===== src/rtl/axis_fan_out.sv =====
// AXI-stream fan-out: one input stream routed to one of NUM_FANOUT outputs by
// the binary index on s_axis_tuser, optionally locked per packet until tlast.
module axis_fan_out #(
  parameter int NUM_FANOUT     = 6,
  parameter int DATA_WIDTH     = 256,
  parameter int USE_AXIS_TLAST = 1,
  parameter int CNT_WIDTH      = 16
) (
  input  logic                  clk,
  input  logic                  rst_n,
  input  logic                  s_axis_tvalid,
  output logic                  s_axis_tready,
  input  logic [DATA_WIDTH-1:0] s_axis_tdata,
  input  logic                  s_axis_tlast,
  input  logic [NUM_FANOUT-1:0] s_axis_tuser,
  output logic [NUM_FANOUT-1:0] m_axis_tvalid,
  input  logic [NUM_FANOUT-1:0] m_axis_tready,
  output logic [DATA_WIDTH-1:0] m_axis_tdata,
  output logic                  m_axis_tlast,
  output logic [CNT_WIDTH-1:0]  drop_count
);

  localparam logic [NUM_FANOUT-1:0] FANOUT_LIMIT = NUM_FANOUT'(NUM_FANOUT);
  localparam bit TLAST_MODE = (USE_AXIS_TLAST != 0);

  typedef enum logic [1:0] {IDLE = 2'd0, FWD = 2'd1, DROP = 2'd2} state_t;

  state_t                  state_reg;
  logic                    out_valid_reg;
  logic [NUM_FANOUT-1:0]   out_sel_reg;
  logic [NUM_FANOUT-1:0]   lock_reg;
  logic [DATA_WIDTH-1:0]   data_reg;
  logic                    last_reg;
  logic [CNT_WIDTH-1:0]    drop_count_reg;

  logic [NUM_FANOUT-1:0]   dest;
  logic [NUM_FANOUT-1:0]   dest_onehot;
  logic                    dest_valid;
  logic                    accept;
  logic                    route;
  logic                    drop_new;
  logic                    out_handshake;

  // Mid-packet beats follow the locked channel; tuser is only looked at in IDLE.
  assign dest       = (state_reg == FWD) ? lock_reg : s_axis_tuser;
  assign dest_valid = (dest < FANOUT_LIMIT);

  generate
    for (genvar gi = 0; gi < NUM_FANOUT; gi++) begin : g_onehot
      assign dest_onehot[gi] = (dest == NUM_FANOUT'(gi));
    end
  endgenerate

  assign out_handshake = out_valid_reg & |(out_sel_reg & m_axis_tready);
  assign s_axis_tready = (state_reg == DROP) | ~out_valid_reg | |(out_sel_reg & m_axis_tready);
  assign accept        = s_axis_tvalid & s_axis_tready;
  assign route         = accept & (state_reg != DROP) & dest_valid;
  // Only the first beat of a bad packet is counted; the rest are swallowed in DROP.
  assign drop_new      = accept & (state_reg == IDLE) & ~dest_valid;

  always_ff @(posedge clk or negedge rst_n) begin
    if (!rst_n) begin
      state_reg      <= IDLE;
      lock_reg       <= '0;
      out_valid_reg  <= 1'b0;
      out_sel_reg    <= '0;
      data_reg       <= '0;
      last_reg       <= 1'b0;
      drop_count_reg <= '0;
    end else begin
      if (accept && TLAST_MODE) begin
        case (state_reg)
          IDLE: begin
            if (!s_axis_tlast) begin
              state_reg <= dest_valid ? FWD : DROP;
              lock_reg  <= s_axis_tuser;
            end
          end
          FWD, DROP: begin
            if (s_axis_tlast) state_reg <= IDLE;
          end
          default: state_reg <= IDLE;
        endcase
      end

      if (route) begin
        out_valid_reg <= 1'b1;
        out_sel_reg   <= dest_onehot;
        data_reg      <= s_axis_tdata;
        last_reg      <= s_axis_tlast & TLAST_MODE;
      end else if (out_handshake) begin
        out_valid_reg <= 1'b0;
      end

      if (drop_new && (drop_count_reg != '1)) begin
        drop_count_reg <= drop_count_reg + CNT_WIDTH'(1);
      end
    end
  end

  assign m_axis_tvalid = out_valid_reg ? out_sel_reg : '0;
  assign m_axis_tdata  = data_reg;
  assign m_axis_tlast  = last_reg;
  assign drop_count    = drop_count_reg;

endmodule

===== config.mk =====
export PLATFORM = ihp-sg13g2
export DESIGN_NAME = axis_fan_out
export DESIGN_NICKNAME = d
export VERILOG_FILES = /design/src/rtl/axis_fan_out.sv
export SDC_FILE = /design/constraint.sdc
export NUM_CORES = 1
export LEC_CHECK = 0
export ABC_AREA = 1
export BUFFER_PORTS_ARGS = -buffer_cell sg13g2_buf_4
export CAP_MARGIN = 30
export CELL_PAD_IN_SITES_DETAIL_PLACEMENT = 1
export CELL_PAD_IN_SITES_GLOBAL_PLACEMENT = 2
export CORE_MARGIN = 20
export CORE_UTILIZATION = 29
export DETAILED_ROUTE_END_ITERATION = 12
export GPL_TIMING_DRIVEN = 1
export PLACE_DENSITY_LB_ADDON = 0.2
export RECOVER_POWER = 100
export SYNTH_ARGS = -nofsm -noshare
export SYNTH_HDL_FRONTEND = slang
export SYNTH_SLANG_ARGS = --single-unit

===== constraint.sdc =====
create_clock -name clk -period 2 [get_ports clk]
set_input_delay 0.3 -clock clk [delete_from_list [all_inputs] [get_ports clk]]
set_output_delay 0.3 -clock clk [all_outputs]
set_load 0.02 [all_outputs]

; ---- After elaboration in Yosys (flattened, before gate mapping)
; Index checks and enable logic that the tools add are counted.
[totals]
elab_cells = 48
inputBits = 272
reg_bits = 288
output_inout_bits = 280
[op_classes]
n_mux = 8
n_addsub = 1
bitwise_logic = 12
n_eq_ne = 11
reduce_logical = 8
magnitude_cmp = 1
[op_table]
columns = op, count
row1 = $add A16 B1 Y16 const B, 1
row2 = $ne A16 B16 Y1 const B, 1
row3 = $eq A6 B2 Y1 const B, 2
row4 = $eq A6 B3 Y1 const B, 2
row5 = $mux W6, 2
row6 = $and A1 B1 Y1, 6
row7 = $and A6 B6 Y6, 1
row8 = $eq A6 B1 Y1 const B, 1
row9 = $logic_not A6 Y1, 1
row10 = $lt A6 B3 Y1 const B, 1
row11 = $mux W2, 3
row12 = $ne A2 B2 Y1 const B, 3
row13 = $reduce_and A3 Y1, 2
row14 = $reduce_or A6 Y1, 1
row15 = $pmux W2 S2, 1
row16 = $not A1 Y1, 3
row17 = $eq A2 B1 Y1 const B, 1
row18 = $eq A2 B2 Y1 const B, 1
row19 = $logic_not A2 Y1, 1
row20 = $mux W1, 2
row21 = $or A1 B1 Y1, 2
row22 = $reduce_bool A2 Y1, 1
row23 = $reduce_or A2 Y1, 1
row24 = $logic_and A1 B1 Y1, 1

; ---- Logic depth before layout (Yosys ltp)
; Gate-level depths: netlist (run 1).
[depth]
depth_word = 7
depth_mapped = 16
ltp_nobuf = 14

; ---- Worst setup path before layout (run 1)
; OpenSTA, ideal clock, no wires.
[synth_path]
path_type = register to register
from = register drop_count_reg[0], in the netlist drop_count[0]
to = register drop_count_reg[4], in the netlist drop_count[4]
slack_ps = 324
synth_period_minus_slack_ps = 1676
setup_ps = 119
arrival_ps = 1557
required_ps = 1881
path_buffers = 2
stages_incl_launch_ff = 13
path_cell_list = dfrbpq_1 nand2_2 nor3_2 nand4_1 nor3_2 nand3_1 nor3_2 nand3_1 buf_4 nand2_2 buf_8 nand2_2 nand2_2
[synth_via]
elab_chain_cells = 2
word_cells_on_any_way = 3
cone_classes = 1 x add/sub / 1 x eq/ne / 1 x reduce/logical
[synth_rtl]
columns = element, line_no
row1 = from (decl), 34  ; logic [CNT_WIDTH-1:0] drop_count_reg;
row2 = from (signal assigned), 96  ; drop_count_reg <= drop_count_reg + CNT_WIDTH'(1);
row3 = branches (longest 2 deep; another with $add A16 B1 Y16), -
; Several ways; the timed one is not identified.
; A chain may end at the register's enable or synchronous reset.

; ---- Final worst setup path (run 1)
[layout_path]
from = register state_reg[0]
to = register data_reg[183], in the netlist m_axis_tdata[183]
[layout_via]
elab_chain_cells = 6
word_cells_on_any_way = 10
cone_classes = 1 x order compare / 3 x eq/ne / 1 x mux / 5 x bitwise
[layout_rtl]
columns = element, line_no
row1 = from (decl), 28  ; state_t state_reg;
row2 = from (signal assigned), 75  ; state_reg <= dest_valid ? FWD : DROP;
row3 = branches (longest 5 deep; another with $lt A6 B3 Y1), -
row4 = $and A1 B1 Y1 (*), 57  ; assign route = accept & (state_reg != DROP) & dest_valid;
row5 = to (signal assigned), 89  ; data_reg <= s_axis_tdata;
row6 = to (decl), 32  ; logic [DATA_WIDTH-1:0] data_reg;
; Every way passes the cells marked *.

==> run metrics, run 1 <==
CTS Buffer Depth 3; Die Y 307 um; fraction of layout cells with a size suffix above 1 0.259; DRC 0; Metal2 Wirelength 28.6 mm; Post-Syn Nets 1,046; Hold-fix buffers, CTS 0; f_max about 550 MHz; Critical Path Slowest Stage Cell dfrbpq_1; DR WL/cell between 40 and 50 um; Total Neg Setup Slack 0 ns; Via-to-Cell Ratio 5.57; P per Cell Area approximately 800 nW/um2; Static Leak ~2700 nW; area grow syn2layout 41.5%; max-fanout violation count 0; utilization after layout 0.416; multi-input logic area 6080 um2; Post-Synthesis Cells 774; drt first pass iters 4; syn avg cell area 26.8 um2; Worst-Margin Slew about 0.31 ns; gr usage total 0.0807; CP peak stage delay 0.19 ns; initial antenna violation count 0; RSZ-0062 raised after global routing yes; H-tree depth 3; worst vdd rail ir drop 9170 uV; CP Launch Type flip-flop; antenna cell count 0; aggregate global routing overflow 0; Site Rows 70; Crit path top cell by count buf_2; critical path arrival ~2 ns; CP Max Fanout 8; critical-path cell list inv_1, nor2_2, buf_2, nor2_1, a21oi_1, and2_1, nand2_1, o21ai_1, nand3_1, buf_4, buf_1, buf_2, buf_2, mux2_1; Worst-Skew Late Latency 0.32 ns; Floorplan Core Area 70,600 um2; crit share post-route 0.910; CTS tree built; Critical Path RT 2.19 ns; post-synth cell types 21; fillcell total 4,513; largest net degree at the start of global routing 9; root buffer cell buf_8; post-DP HPWL 50.3 mm; Clk pin slew, worst setup/hold paths 0.03 ns; yosys synthesis warning count 1; Ports approximately 550; Worst Setup Path Type reg -> reg; Metal4 wire length 121 um; clock buffer count from CTS 45; # nets final 1,723; IO Port Bufs 551; hold crit path type in -> reg; Seq. cell area 14,100 um2; maxcap violations 0; vias post-DR roughly 8,100; Final Max Tran Viols 0; sequential-to-total area share from yosys stat 0.680; number of global-route vias before repair between 9,000 and 10,000; Setup crit end kind flip-flop; Tapcells 0; Placer Congestion approximately 0.63; Final Setup Violations 0; Final ANT Viol Nets 0; fin crit period around 1.8 ns; Chip Width 307 um; # clock sinks 288; drt initial violations between 150 and 200; synthesis-stage register bit count 288; slew margin rel. 0.876; max reg flops 256; Hold Vio Cnt, Final 0; global-route wire length before repair 82.9 mm; drt total wl 59.9 mm; DR top layer Metal4; area of the mapped netlist 20,700 um2; Metal3 wire len 31.2 mm; die area 94,500 um2; Worst Skew 0.00953 ns; outcome completed; initial core utilization 0.294
==> metal layers <==
layer   vias to the layer above  GRT usage
Metal1                     4255          -
Metal2                     3831      0.172
Metal3                       14      0.151
Metal4                        0   0.000499
Metal5                        -          0
==> report_power, final <==
group          total (mW)  switching [mW]  internal [mW]
logic                5.78            3.29           2.49
registers            12.4           0.902           11.5
clock network        4.95            1.72           3.22
==> synthesized netlist by cell type <==
library cell    n  area share
nand4_1         2      0.0010
nor2b_1         5      0.0022
o21ai_1        20      0.0087
buf_8           1      0.0011
buf_2          21      0.0092
dfrbpq_1      288        0.68
and2_1          3      0.0013
nand3_1        28       0.012
nor3_2          3      0.0024
xor2_1          3      0.0021
nand2_2        22       0.012
inv_1          35      0.0092
inv_2           1     0.00035
nand2_1        39       0.014
nand2b_1        2     0.00087
xnor2_1         4      0.0028
mux2_1        257        0.22
nor2_1         18      0.0063
buf_1          10      0.0035
buf_4           5      0.0035
a21oi_1         7      0.0031
==> area by class of cell <==
| type | instances | share of cell area |
|---|---|---|
| Multi-Input combinational cell | 413 | 0.207 |
| Inverter | 36 | 0.00674 |
| Clock buffer | 49 | 0.0691 |
| Timing Repair Buffer | 667 | 0.236 |
| Sequential cell | 288 | 0.481 |
==> placed cells by master, fill, tap and decap left out <==
master,instances
nor2_1,17
buf_16,40
nand2_2,22
buf_2,20
inv_2,1
nor3_2,3
nor2_2,1
and2_1,3
dfrbpq_1,288
nand2b_1,2
xnor2_1,4
buf_1,366
o21ai_1,20
nand4_1,2
nand3_1,28
nand2_1,39
xor2_1,3
a21oi_1,7
inv_1,35
nor2b_1,5
buf_4,279
mux2_1,257
buf_8,11
==> critical path, delay by kind of cell, from the launching register on <==
| family | cells | cell delay (ns) |
|---|---|---|
| buffers and inverters | 6 | 0.68 |
| AND/OR/NAND/NOR | 5 | 0.50 |
| flip-flops | 1 | 0.19 |
| AO/OA/AOI/OAI | 2 | 0.17 |
| multiplexers | 1 | 0.15 |
==> timing repair <==
action,4_1_cts,5_1_grt
setup buffers,0,3
resized for setup,1,2
setup endpoints to repair,8,61
pin swaps,0,2
==> kinds of logic (layout without fill, tap and decap cells) <==
kind of cell    after synthesis  in the layout  share of synthesized area
simple gates                122            122                     0.0515
flops                       288            288                      0.680
xor+xnor                      7              7                    0.00490
buf+inv                      73            752                     0.0269
compound gates               27             27                     0.0118
mux                         257            257                      0.225
==> through the flow <==
step | cells | hold slack, ns | worst slack (ns) | cell area, um2 | total power, mW
2_1_floorplan | 774 | 0.266 | 0.324 | 20700 | 15.5
3_3_place_gp | 1400 | 0.285 | 0.132 | 29400 | 19.9
3_5_place_dp | 1401 | 0.286 | -0.0560 | 29400 | 20.0
4_1_cts | 1450 | 0.133 | 0.0126 | 31400 | 25.0
5_1_grt | 1453 | 0.125 | -0.0307 | 29300 | 24.0
6_report | 1453 | 0.177 | 0.181 | 29300 | 23.1
==> worst paths after layout <==
check | from | to | slack [ns] | cells after the start
max in group asynchronous | rst_n | m_axis_tdata[41] | 0.63 | 5
setup / recovery | state_reg[0] | m_axis_tdata[183] | 0.18 | 14
min in group asynchronous | rst_n | m_axis_tdata[133] | 0.43 | 1
hold / removal | s_axis_tdata[8] | m_axis_tdata[8] | 0.18 | 2
hold reg to reg | lock_reg[3] | lock_reg[3] | 0.29 | 2
setup reg to reg | state_reg[0] | m_axis_tdata[183] | 0.18 | 14
Power figures use the tool's default switching activity.
==> inputs of run 2 (changes only) <==
- ABC_AREA: 1 -> unset
- CORE_UTILIZATION: 29 -> 34
- SKIP_CTS_REPAIR_TIMING: unset -> 1
==> run 2 against run 1 <==
Flip-flop and latch count is the same; area after synthesis increased by 1.4%; die area down 12%; highest routed layer is now Metal5; critical endpoint is now m_axis_tdata[104]; critical path type unchanged; largest cell class unchanged.
==> run metrics, run 2 <==
outcome completed; fin worst setup slack 0.256 ns (+0.0752 ns); Critical path buffers and inverters 3 (-3); Critical Path RT 2.18 ns (about the same); max-fanout violation count 0 (unchanged); fillcell total 3,792 (-16%); vias post-DR 7,919 (-2.2%); Final Max Tran Viols 0 (unchanged); initial core utilization 0.345 (+0.0513); post-DP HPWL 49.8 mm (-1.2%); fin crit period 1.74 ns (-0.0752 ns); Static Leak 2140 nW (-22%); CP Launch Type flip-flop; DR WL/cell 42.2 um (+2.4%); Ports 552 (unchanged); drt first pass iters 4 (unchanged); Final ANT Viol Nets 0 (unchanged); Setup crit end kind flip-flop; Via-to-Cell Ratio 5.71 (+2.4%); Worst Skew 0.00993 ns (+0.000400 ns); Site Rows 65 (-7.1%); Final Setup Violations 0 (unchanged); Reg2Reg Capture Point m_axis_tdata[104]; Hold Startpoint s_axis_tdata[231]; sequential-to-total area share from yosys stat 0.671 (-0.00944); critical path arrival 1.93 ns (-0.08 ns); CP peak stage delay 0.23 ns (+0.04 ns); multi-input logic area 6030 um2 (-0.87%); Synth top cells by count dfrbpq_1 (288), mux2_1 (267), buf_8 (24), nand2_1 (18), and2_1 (15); # clock sinks 288 (unchanged); global-route wire length before repair 81.7 mm (-1.4%); Metal3 wire len 26.2 mm (-16%); CP Max Fanout 8 (unchanged); largest net degree at the start of global routing 9 (unchanged); utilization after layout 0.476 (+0.0599); area grow syn2layout 37.8%; worst r2r src state_reg[1]; critical path depth 8 (-6); Tapcells 0 (unchanged); clock buffer count from CTS 45 (unchanged); f_max 573 MHz (+4.3%); Worst-Margin Slew 0.354 ns (+0.0434 ns); P per Cell Area 787 nW/um2 (about the same); worst vdd rail ir drop 12,000 uV (+31%); DRC 0 (unchanged); IO Port Bufs 551 (unchanged); Critical Path Slowest Stage Cell dfrbpq_1; CTS Buffer Depth 3 (unchanged); ys flop type dfrbpq_1; antenna cell count 0 (unchanged); hold crit path type in -> reg; Total Neg Setup Slack 0 ns (unchanged); R2R setup slack 0.26 ns (+0.08 ns); post-synth cell types 28 (+33%); dpl cell area 29,100 um2 (-1.1%); hold_ws 0.185 ns (+0.00832 ns); Seq. cell area 14,100 um2 (unchanged); root buffer cell buf_8; die area 83,400 um2 (-12%); RSZ-0062 raised after global routing no; crit share post-route 0.872 (-0.0376); maxcap violations 0 (unchanged); syn avg cell area 29.5 um2 (+9.9%); most common cell after layout, fill and taps aside buf_1; critical-path cell list nand2b_1, mux2_1, a22oi_1, nand4_1, buf_4, buf_1, buf_1, mux2_1; pre-CTS setup slack 0.243 ns (+0.299 ns); Placer Congestion 0.638 (+0.68%); Hold Vio Cnt, Final 0 (unchanged); hold path cells 2 (unchanged); top cells by area, synth dfrbpq_1 (67%), mux2_1 (23%), buf_8 (2.7%); post-synth top area cell dfrbpq_1; Metal4 wire length 636 um (+430%); synthesis-stage register bit count 288 (unchanged); drt initial violations 313 (+69%); number of global-route vias before repair 9,266 (-4.7%); CTS tree built; area of the mapped netlist 21,000 um2 (+1.4%); Worst Setup Path Type reg -> reg; Metal2 Wirelength 31.6 mm (+11%); Clk pin slew, worst setup/hold paths 0.03 ns (about the same); Hold EP m_axis_tdata[231]; most frequent cells in the layout buf_1 (391), dfrbpq_1 (288), buf_4 (273); slew margin rel. 0.859 (-0.0173); drt total wl 58.5 mm (-2.3%); CP top delay family buffers and inverters; yosys synthesis warning count 1 (unchanged); Post-Syn Nets 986 (-5.7%); # nets final 1,657 (-3.8%); Floorplan Core Area 61,000 um2 (-14%); Chip Width 289 um (-6.1%); Post-Synthesis Cells 714 (-7.8%); Worst-Skew Late Latency 0.31 ns (about the same); H-tree depth 3 (unchanged); fraction of layout cells with a size suffix above 1 0.240 (-0.0194); top-area cell type share of the netlist area 0.671 (-0.00944); initial antenna violation count 0 (unchanged); Die Y 289 um (-6.1%); aggregate global routing overflow 0 (unchanged); gr usage total 0.0901 (+0.00940); Final Cell Area 29,000 um2 (-1.2%); max reg flops 256 (unchanged); top-count cell post-synth dfrbpq_1; worst-case reg-to-reg path depth 8 (-6)
## run 2: changes by cell type in the layout (fill, tap and decap cells not counted), moves of 10 or more
cell / before / now
buf_1: 366 / 391
mux2_1: 257 / 267
buf_2: 20 / 1
inv_1: 35 / 4
o21ai_1: 20 / 7
nor2_1: 17 / 5
nand3_1: 28 / 12
nand2_2: 22 / 0
and2_1: 3 / 15
nand2_1: 39 / 18
## run 2: through the flow
stage | cells | total power, mW
final | 1387 | 22.8
after detailed placement | 1338 | 19.7
after floorplan | 714 | 15.5
after CTS | 1387 | 24.7
after global placement | 1338 | 19.7
after global routing | 1387 | 23.7
## run 2: how the worst max path moves through the flow
stage / from / slack, ns / end
6_report: state_reg[1] / 0.26 / m_axis_tdata[104]
4_1_cts: state_reg[1] / 0.30 / m_axis_tdata[182]
2_1_floorplan: state_reg[1] / 0.52 / out_sel_reg[0]
3_5_place_dp: m_axis_tready[1] / 0.24 / m_axis_tdata[182]
5_1_grt: state_reg[1] / 0.09 / m_axis_tdata[242]
3_3_place_gp: m_axis_tready[1] / 0.26 / m_axis_tdata[182]
## run 2: power breakdown
part | internal, mW | switching, mW
clock | 3.22 | 1.69
sequential | 11.4 | 0.865
combinational | 2.47 | 3.19
total | 17.1 | 5.74
## run 2: metal layers
metal / global-route usage / part of all wire / up-vias
Metal1: - / - / 4100
Metal2: 0.221 / 0.54 / 3770
Metal3: 0.145 / 0.45 / 45
Metal4: 0.00138 / 0.011 / 4
Metal5: 0 / 0.00017 / -
## run 2: layout make-up
cell class / count / area share
Multi-Input combinational cell: 381 / 0.208
Inverter: 4 / 0.000751
Clock buffer: 49 / 0.0699
Timing Repair Buffer: 665 / 0.235
Sequential cell: 288 / 0.487
## run 2: cell families (layout without fill, tap and decap cells)
family | Yosys count | in the layout | synth area share
compound gates | 18 | 18 | 0.00870
xor+xnor | 10 | 10 | 0.00690
buf+inv | 45 | 718 | 0.0418
flops | 288 | 288 | 0.671
mux | 273 | 273 | 0.236
simple gates | 80 | 80 | 0.0359
